[config.mk]
export PLATFORM = asap7
export DESIGN_NAME = dma_io_port
export DESIGN_NICKNAME = d
export VERILOG_FILES = /design/src/rtl/dma_io_pkg.sv /design/src/rtl/dma_io_ram.sv /design/src/rtl/dma_io_port.sv
export SDC_FILE = /design/constraint.sdc
export NUM_CORES = 1
export LEC_CHECK = 0
export ABC_AREA = 1
export BUFFER_PORTS_ARGS = -buffer_cell BUFx2_ASAP7_75t_R
export CORE_ASPECT_RATIO = 0.6
export CORE_MARGIN = 0.5
export CORE_UTILIZATION = 45
export CORNER = BC
export DETAILED_ROUTE_END_ITERATION = 10
export PLACE_DENSITY = 0.74
export SYNTH_ARGS = -nofsm -noshare
export SYNTH_HDL_FRONTEND = slang
export SYNTH_HIERARCHICAL = 1
export SYNTH_MINIMUM_KEEP_SIZE = 0
export SYNTH_SLANG_ARGS = --single-unit
[constraint.sdc]
# times in ps, capacitances in fF
create_clock -name i_clk -period 240 [get_ports i_clk]
set_input_delay 12 -clock i_clk [delete_from_list [all_inputs] [get_ports i_clk]]
set_output_delay 12 -clock i_clk [all_outputs]
set_load 2 [all_outputs]
[src/rtl/dma_io_pkg.sv]
// Shared types and register map for the dma_io_port peripheral.
package dma_io_pkg;

  typedef enum logic [2:0] {
    S_IDLE = 3'd0,
    S_REQ  = 3'd1,
    S_XFER = 3'd2,
    S_WAIT = 3'd3,
    S_DONE = 3'd4
  } dma_state_t;

  localparam int REG_CTRL   = 0;
  localparam int REG_COUNT  = 1;
  localparam int REG_STATUS = 2;

  localparam int CTRL_EN  = 0;
  localparam int CTRL_DIR = 1;
  localparam int CTRL_CLR = 2;

endpackage

[src/rtl/dma_io_ram.sv]
// DEPTH x DATA_W buffer: shared write port where a DMA write beats a CPU write
// to the same entry, plus two asynchronous read ports (CPU and DMA side).
module dma_io_ram #(
  parameter int DATA_W = 8,
  parameter int DEPTH  = 16,
  parameter int PW     = $clog2(DEPTH)
) (
  input  logic              i_clk,
  input  logic              i_cpu_we,
  input  logic [PW-1:0]     i_cpu_addr,
  input  logic [DATA_W-1:0] i_cpu_wdata,
  input  logic              i_dma_we,
  input  logic [PW-1:0]     i_dma_addr,
  input  logic [DATA_W-1:0] i_dma_wdata,
  input  logic [PW-1:0]     i_rd_a_addr,
  output logic [DATA_W-1:0] o_rd_a_data,
  input  logic [PW-1:0]     i_rd_b_addr,
  output logic [DATA_W-1:0] o_rd_b_data
);

  logic [DATA_W-1:0] r_mem [DEPTH];
  logic              w_cpu_blocked;

  assign w_cpu_blocked = i_dma_we && (i_dma_addr == i_cpu_addr);

  always_ff @(posedge i_clk) begin
    if (i_cpu_we && !w_cpu_blocked) begin
      r_mem[i_cpu_addr] <= i_cpu_wdata;
    end
    if (i_dma_we) begin
      r_mem[i_dma_addr] <= i_dma_wdata;
    end
  end

  assign o_rd_a_data = r_mem[i_rd_a_addr];
  assign o_rd_b_data = r_mem[i_rd_b_addr];

endmodule

[src/rtl/dma_io_port.sv]
// DMA-capable I/O port: CPU-programmed buffer moved to/from memory by the 8237.
//   state  | meaning
//   IDLE   | waiting for EN=1, COUNT!=0 and done=0
//   REQ    | dreq high, waiting for dack plus the strobe matching DIR
//   XFER   | one-cycle data phase, ready high, buffer addressed by ptr
//   WAIT   | outputs held until memory side finishes (DIR=0) or at once (DIR=1)
//   DONE   | terminal count reached, done high until CPU CLR
module dma_io_port
  import dma_io_pkg::*;
#(
  parameter int DATA_W = 8,
  parameter int DEPTH  = 16,
  parameter int ADDR_W = 16,
  parameter int PW     = $clog2(DEPTH)
) (
  input  logic              i_clk,
  input  logic              i_rst_n,
  input  logic              i_cpu_wr,
  input  logic              i_cpu_rd,
  input  logic [PW:0]       i_cpu_addr,
  input  logic [DATA_W-1:0] i_cpu_wdata,
  output logic [DATA_W-1:0] o_cpu_rdata,
  output logic              o_dreq,
  input  logic              i_dack,
  input  logic              i_ior,
  input  logic              i_iow,
  input  logic              i_ready_mem,
  input  logic [DATA_W-1:0] i_bus_din,
  output logic [DATA_W-1:0] o_bus_dout,
  output logic              o_bus_oe,
  output logic [ADDR_W-1:0] o_addr_out,
  output logic              o_ready,
  output logic              o_done
);

  localparam logic [PW-1:0] A_CTRL   = PW'(REG_CTRL);
  localparam logic [PW-1:0] A_COUNT  = PW'(REG_COUNT);
  localparam logic [PW-1:0] A_STATUS = PW'(REG_STATUS);

  dma_state_t        r_state;
  dma_state_t        w_state_nxt;
  logic [PW-1:0]     r_ptr;
  logic [DATA_W-1:0] r_count;
  logic              r_en;
  logic              r_dir;
  logic              r_done;
  logic              r_err;
  logic [DATA_W-1:0] r_cpu_rdata;

  logic              w_cpu_reg;
  logic [PW-1:0]     w_cpu_idx;
  logic              w_wr_ctrl;
  logic              w_wr_count;
  logic              w_clr;
  logic              w_buf_we;
  logic              w_dma_we;
  logic [DATA_W-1:0] w_cpu_buf_rdata;
  logic [DATA_W-1:0] w_dma_rdata;
  logic [DATA_W-1:0] w_status;
  logic [DATA_W-1:0] w_rd_mux;
  logic [DATA_W-1:0] w_count_dec;
  logic              w_strobe_ok;
  logic              w_strobe_bad;
  logic              w_step;
  logic              w_abort;
  logic              w_mismatch;
  logic              w_busy;
  logic              w_active;

  assign w_cpu_reg   = i_cpu_addr[PW];
  assign w_cpu_idx   = i_cpu_addr[PW-1:0];
  assign w_wr_ctrl   = i_cpu_wr && w_cpu_reg && (w_cpu_idx == A_CTRL);
  assign w_wr_count  = i_cpu_wr && w_cpu_reg && (w_cpu_idx == A_COUNT);
  assign w_clr       = w_wr_ctrl && i_cpu_wdata[CTRL_CLR];
  assign w_buf_we    = i_cpu_wr && !w_cpu_reg;
  assign w_count_dec = r_count - 1'b1;

  // Exactly one strobe, and it must be the one DIR asks for.
  assign w_strobe_ok  = r_dir ? (i_iow && !i_ior) : (i_ior && !i_iow);
  assign w_strobe_bad = i_dack && (i_ior || i_iow) && !w_strobe_ok;

  assign w_active = (r_state == S_XFER) || (r_state == S_WAIT);
  assign w_busy   = (r_state == S_REQ) || w_active;
  // The memory-to-device write lands on the edge that leaves XFER, even if that edge aborts.
  assign w_dma_we = (r_state == S_XFER) && r_dir;

  dma_io_ram #(
    .DATA_W (DATA_W),
    .DEPTH  (DEPTH),
    .PW     (PW)
  ) u_ram (
    .i_clk       (i_clk),
    .i_cpu_we    (w_buf_we),
    .i_cpu_addr  (w_cpu_idx),
    .i_cpu_wdata (i_cpu_wdata),
    .i_dma_we    (w_dma_we),
    .i_dma_addr  (r_ptr),
    .i_dma_wdata (i_bus_din),
    .i_rd_a_addr (w_cpu_idx),
    .o_rd_a_data (w_cpu_buf_rdata),
    .i_rd_b_addr (r_ptr),
    .o_rd_b_data (w_dma_rdata)
  );

  always_comb begin
    w_state_nxt = r_state;
    w_step      = 1'b0;
    w_abort     = 1'b0;
    w_mismatch  = 1'b0;
    case (r_state)
      S_IDLE: begin
        if (r_en && (r_count != '0) && !r_done) begin
          w_state_nxt = S_REQ;
        end
      end
      S_REQ: begin
        if (!r_en || (r_count == '0)) begin
          w_state_nxt = S_IDLE;
        end else if (i_dack && w_strobe_ok) begin
          w_state_nxt = S_XFER;
        end else if (w_strobe_bad) begin
          w_mismatch = 1'b1;
        end
      end
      S_XFER: begin
        if (!i_dack) begin
          w_abort     = 1'b1;
          w_state_nxt = r_en ? S_REQ : S_IDLE;
        end else begin
          w_state_nxt = S_WAIT;
        end
      end
      S_WAIT: begin
        if (!i_dack) begin
          w_abort     = 1'b1;
          w_state_nxt = r_en ? S_REQ : S_IDLE;
        end else if (r_dir || i_ready_mem) begin
          w_step = 1'b1;
          if (w_count_dec == '0) begin
            w_state_nxt = S_DONE;
          end else if (!r_en) begin
            w_state_nxt = S_IDLE;
          end else begin
            w_state_nxt = S_REQ;
          end
        end
      end
      S_DONE: begin
        if (w_clr) begin
          w_state_nxt = S_IDLE;
        end
      end
      default: w_state_nxt = S_IDLE;
    endcase
  end

  always_comb begin
    w_status           = '0;
    w_status[PW-1:0]   = r_ptr;
    w_status[PW]       = w_busy;
    w_status[PW+1]     = r_done;
    w_status[PW+2]     = r_err;
  end

  always_comb begin
    w_rd_mux = '0;
    if (!w_cpu_reg) begin
      w_rd_mux = w_cpu_buf_rdata;
    end else begin
      case (w_cpu_idx)
        A_CTRL: begin
          w_rd_mux[CTRL_EN]  = r_en;
          w_rd_mux[CTRL_DIR] = r_dir;
        end
        A_COUNT:  w_rd_mux = r_count;
        A_STATUS: w_rd_mux = w_status;
        default:  w_rd_mux = '0;
      endcase
    end
  end

  // CPU register writes are applied after the FSM updates so they take precedence.
  always_ff @(posedge i_clk or negedge i_rst_n) begin
    if (!i_rst_n) begin
      r_state     <= S_IDLE;
      r_ptr       <= '0;
      r_count     <= '0;
      r_en        <= 1'b0;
      r_dir       <= 1'b0;
      r_done      <= 1'b0;
      r_err       <= 1'b0;
      r_cpu_rdata <= '0;
    end else begin
      r_state <= w_state_nxt;
      if (w_step) begin
        r_ptr   <= r_ptr + 1'b1;
        r_count <= w_count_dec;
        if (w_count_dec == '0) begin
          r_done <= 1'b1;
        end
      end
      if (w_abort || w_mismatch) begin
        r_err <= 1'b1;
      end
      if (w_wr_ctrl) begin
        r_en  <= i_cpu_wdata[CTRL_EN];
        r_dir <= i_cpu_wdata[CTRL_DIR];
        if (w_clr) begin
          r_done <= 1'b0;
          r_err  <= 1'b0;
          r_ptr  <= '0;
        end
      end
      if (w_wr_count) begin
        r_count <= i_cpu_wdata;
        r_ptr   <= '0;
      end
      if (i_cpu_rd) begin
        r_cpu_rdata <= w_rd_mux;
      end
    end
  end

  assign o_cpu_rdata = r_cpu_rdata;
  assign o_dreq      = (r_state == S_REQ);
  assign o_ready     = w_active;
  assign o_bus_oe    = w_active && !r_dir;
  assign o_bus_dout  = o_bus_oe ? w_dma_rdata : '0;
  assign o_addr_out  = w_active ? {{(ADDR_W-PW){1'b0}}, r_ptr} : '0;
  assign o_done      = r_done;

endmodule

==> summary.txt <==
status = complete, but fails checks
failing checks = setup timing
first-pass GRT wire length = 7641 µm
CP max stage delay = 48 ps
reg-to-reg slack, setup = -4 ps
Initial Utilization = 45.94%
Pwr Density = 31,300 nW/µm²
Area Overhead vs Synth = 13.05%
Setup crit end = o_bus_dout[7]
Synth Area per Inst = 0.1044 µm²
Leak = 130.7 nW
Buf/Inv on CP = 4
top post-synthesis cells by area = NAND2x1, DFFHQNx1, AO21x1
most frequent cells after synthesis = NAND2x1, AO21x1, INVx1
HPWL after DPL = 3756 µm
Worst R2R Start = r_ptr[0]$_DFF_PN0_
final slew viol count = 0
Reg clk slew, reported paths = 12 ps
worst skew pair latency = 63 ps
final wirelength = 5361 µm
CP top delay family = compound AO/OA/AOI/OAI gates
drt pass-1 iters = 4
number of I/O port buffers = 52
RSZ-0062 raised after global routing = true
fin crit share = 118.4%
total grt overflow = 0
FMAX = 3520 MHz
I/O pins = 65
most frequent cell on the critical path = OAI21x1
DP Area = 194.1 µm²
Clock Skew = 7.357 ps
CP required = 228 ps
synthesized netlist cell count = 1,763
reg-to-reg endpoint = u_ram/r_mem[2][3]$_DFFE_PP_
crit path max fanout = 8
post-synthesis xor/xnor area fraction = 0.7052%
post-synth cell types = 36
Hold Vio Cnt, Final = 0
die height = 16.66 µm
sequential element share of the synthesized area = 25.85%
initial DRC count = 454
Worst Hold Class = in -> reg
All-Layer GR Usage = 13.96%
measured slew at the worst slew-check pin = 102.8 ps
CTS tree = built
Compound-Gate Fraction of Synth Area = 28.59%
Setup crit end kind = output port
multi-input logic area = 119.7 µm²
min Tclk post-route = 284.1 ps
Max-Cap Viols = 0
DR vias/cell = 7.764
Finished Layout Cells = 2,039
core area = 400.6 µm²
Critical Path Source = r_ptr[0]$_DFF_PN0_
synthesized cell area = 184.0 µm²
Rel. slew slack = 67.86%
cell area after layout = 208.0 µm²
Levels on crit path = 10
Final #Nets = 1,912
vias in the first global route = 13,056
post-synthesis adder-cell area fraction = 0%
top cell type's share of synthesized area = 20.92%
Clock Sink Count = 155
R2R depth = 9
Die Footprint = 451.7 µm²
post-synthesis simple-gate area fraction = 34.93%
Setup Total Neg Slack = -349.6 ps
wire per inst = 2.629 µm
final hold slack = 5.905 ps
H-tree Lvls = 4
Bufs on Longest Clock Path = 2
PnR worst setup slack = -44.11 ps
warning count from the yosys run = 33
final setup fails = 16
pin count of the biggest net entering global routing = 51
critical-path cell list = INVx3 > INVx4 > BUFx6f > AO21x1 > OA21x2 > AOI21x1 > OAI21x1 > OAI21x1 > AND3x1 > BUFx3
Die X-Extent = 27.11 µm
#FFs+latches synth = 155
Setup CP Type = reg -> out
filler cell count = 2,049
WP data arrival = 272 ps
Root Driver = BUFx8
Peak VDD IR = 12,740 µV
critical path launch point type = flip-flop
routability congestion estimate = 0.6529
area leader, netlist = NAND2x1
Reg area = 47.56 µm²
placed cell count = 1,955
FFs w/ async S/R, synth = 17.42%
CP max stage cell = DFFASRHQNx1
DRC errors left = 0
vias = 15,830
antenna viol nets, final = 0
layout cell share with drive strength beyond 1 = 18.46%
Antenna Cells = 0
# rows = 57
largest family of logic cells by synthesized area = simple AND/OR/NAND/NOR gates
CTS buffer count = 17
cell with the most instances after synthesis = NAND2x1
Main synth FF type = DFFHQNx1
==> power breakdown <==
group	switching [mW]	internal, mW
logic	1.73	1.39
registers	0.423	1.63
clock network	0.514	0.823
total	2.67	3.84
==> cells by family after synthesis <==
group	count (synthesis)
flip-flops	155
AO/OA/AOI/OAI	548
buffers and inverters	329
XOR/XNOR	8
AND/OR/NAND/NOR	721
other	2
==> metal layers <==
layer,vias to the layer above,routed length (µm),GRT usage (%)
M6,0,2,0
M2,8226,2023,37.94
M4,138,1111,6.828
M1,5804,-,-
M3,1658,2138,22.44
M5,4,85,1.918
M7,-,0,0
==> metrics by stage <==
stage / worst slack [ps] / utilization (%) / total power, mW
global route: -47.15 / 51.93 / 6.638
detailed placement: -2.165 / 48.46 / 4.983
global placement: 3.393 / 48.46 / 4.951
floorplan: 0.6845 / - / 4.487
finish: -44.11 / 51.93 / 6.512
CTS: -38.64 / 51.21 / 6.390
==> tightest hold or removal path: cells and delay by family <==
| kind | cells | cell delay (ps) |
|---|---|---|
| buffers and inverters | 1 | 27 |
| AOI/OAI and AO/OA | 1 | 25 |
| and+or+nand+nor | 2 | 15 |
==> worst min path at each step <==
stage                   start                           to  cells past startpoint
2_1_floorplan         i_rst_n   o_cpu_rdata[0]$_DFFE_PN0P_                      0
3_3_place_gp          i_rst_n   o_cpu_rdata[5]$_DFFE_PN0P_                      1
3_5_place_dp          i_rst_n   o_cpu_rdata[5]$_DFFE_PN0P_                      1
4_1_cts         i_cpu_addr[2]   o_cpu_rdata[0]$_DFFE_PN0P_                      4
5_1_grt                 i_ior              r_err$_DFF_PN0_                      5
6_report       i_cpu_wdata[3]  u_ram/r_mem[7][3]$_DFFE_PP_                      4
==> area by class of cell <==
| type | count | area share [%] |
|---|---|---|
| Clock buffer | 21 | 3.140 |
| Clock inverter | 11 | 0.7639 |
| Inverter | 225 | 4.864 |
| Multi-Input combinational cell | 1277 | 57.54 |
| Sequential cell | 155 | 22.86 |
| Tap cell | 143 | 2.004 |
| Tie cell | 39 | 0.8200 |
| Timing Repair Buffer | 168 | 8.004 |
==> cells in the final DEF, fill, tap and decap left out, types with 6 or more instances in the layout <==
cell and instances:
OA21x2 39, NAND2x1 423, INVx1 214, TIELOx1 12
BUFx2 75, BUFx16f 16, AND2x2 49, BUFx6f 44
AND3x1 42, AO21x1 385, DFFHQNx1 128, NAND2x2 20
INVx2 6, NOR2x1 159, OAI21x1 69, TIEHIx1 27
AOI21x1 41, DFFASRHQNx1 27, BUFx3 42, OA22x2 6
NOR2x2 6
==> registers in the layout (all words and copies together) (netlist names) <==
name and flops:
o_done 1, r_en 1, r_err 1, r_dir 1, r_ptr 4, u_ram/r_mem 128
r_state 3, r_count 8, o_cpu_rdata 8
==> what timing repair did <==
| action | in CTS | in global routing |
|---|---|---|
| gates resized for setup | 17 | 13 |
| gates cloned | 2 | 2 |
| setup buffers | 3 | 17 |
| setup endpoints to repair | 9 | 114 |
| pin swaps | 1 | 17 |
| hold buffers | 28 | 0 |
| hold endpoints to repair | 46 | 0 |
Note: power is estimated with default switching activity, not from simulation.
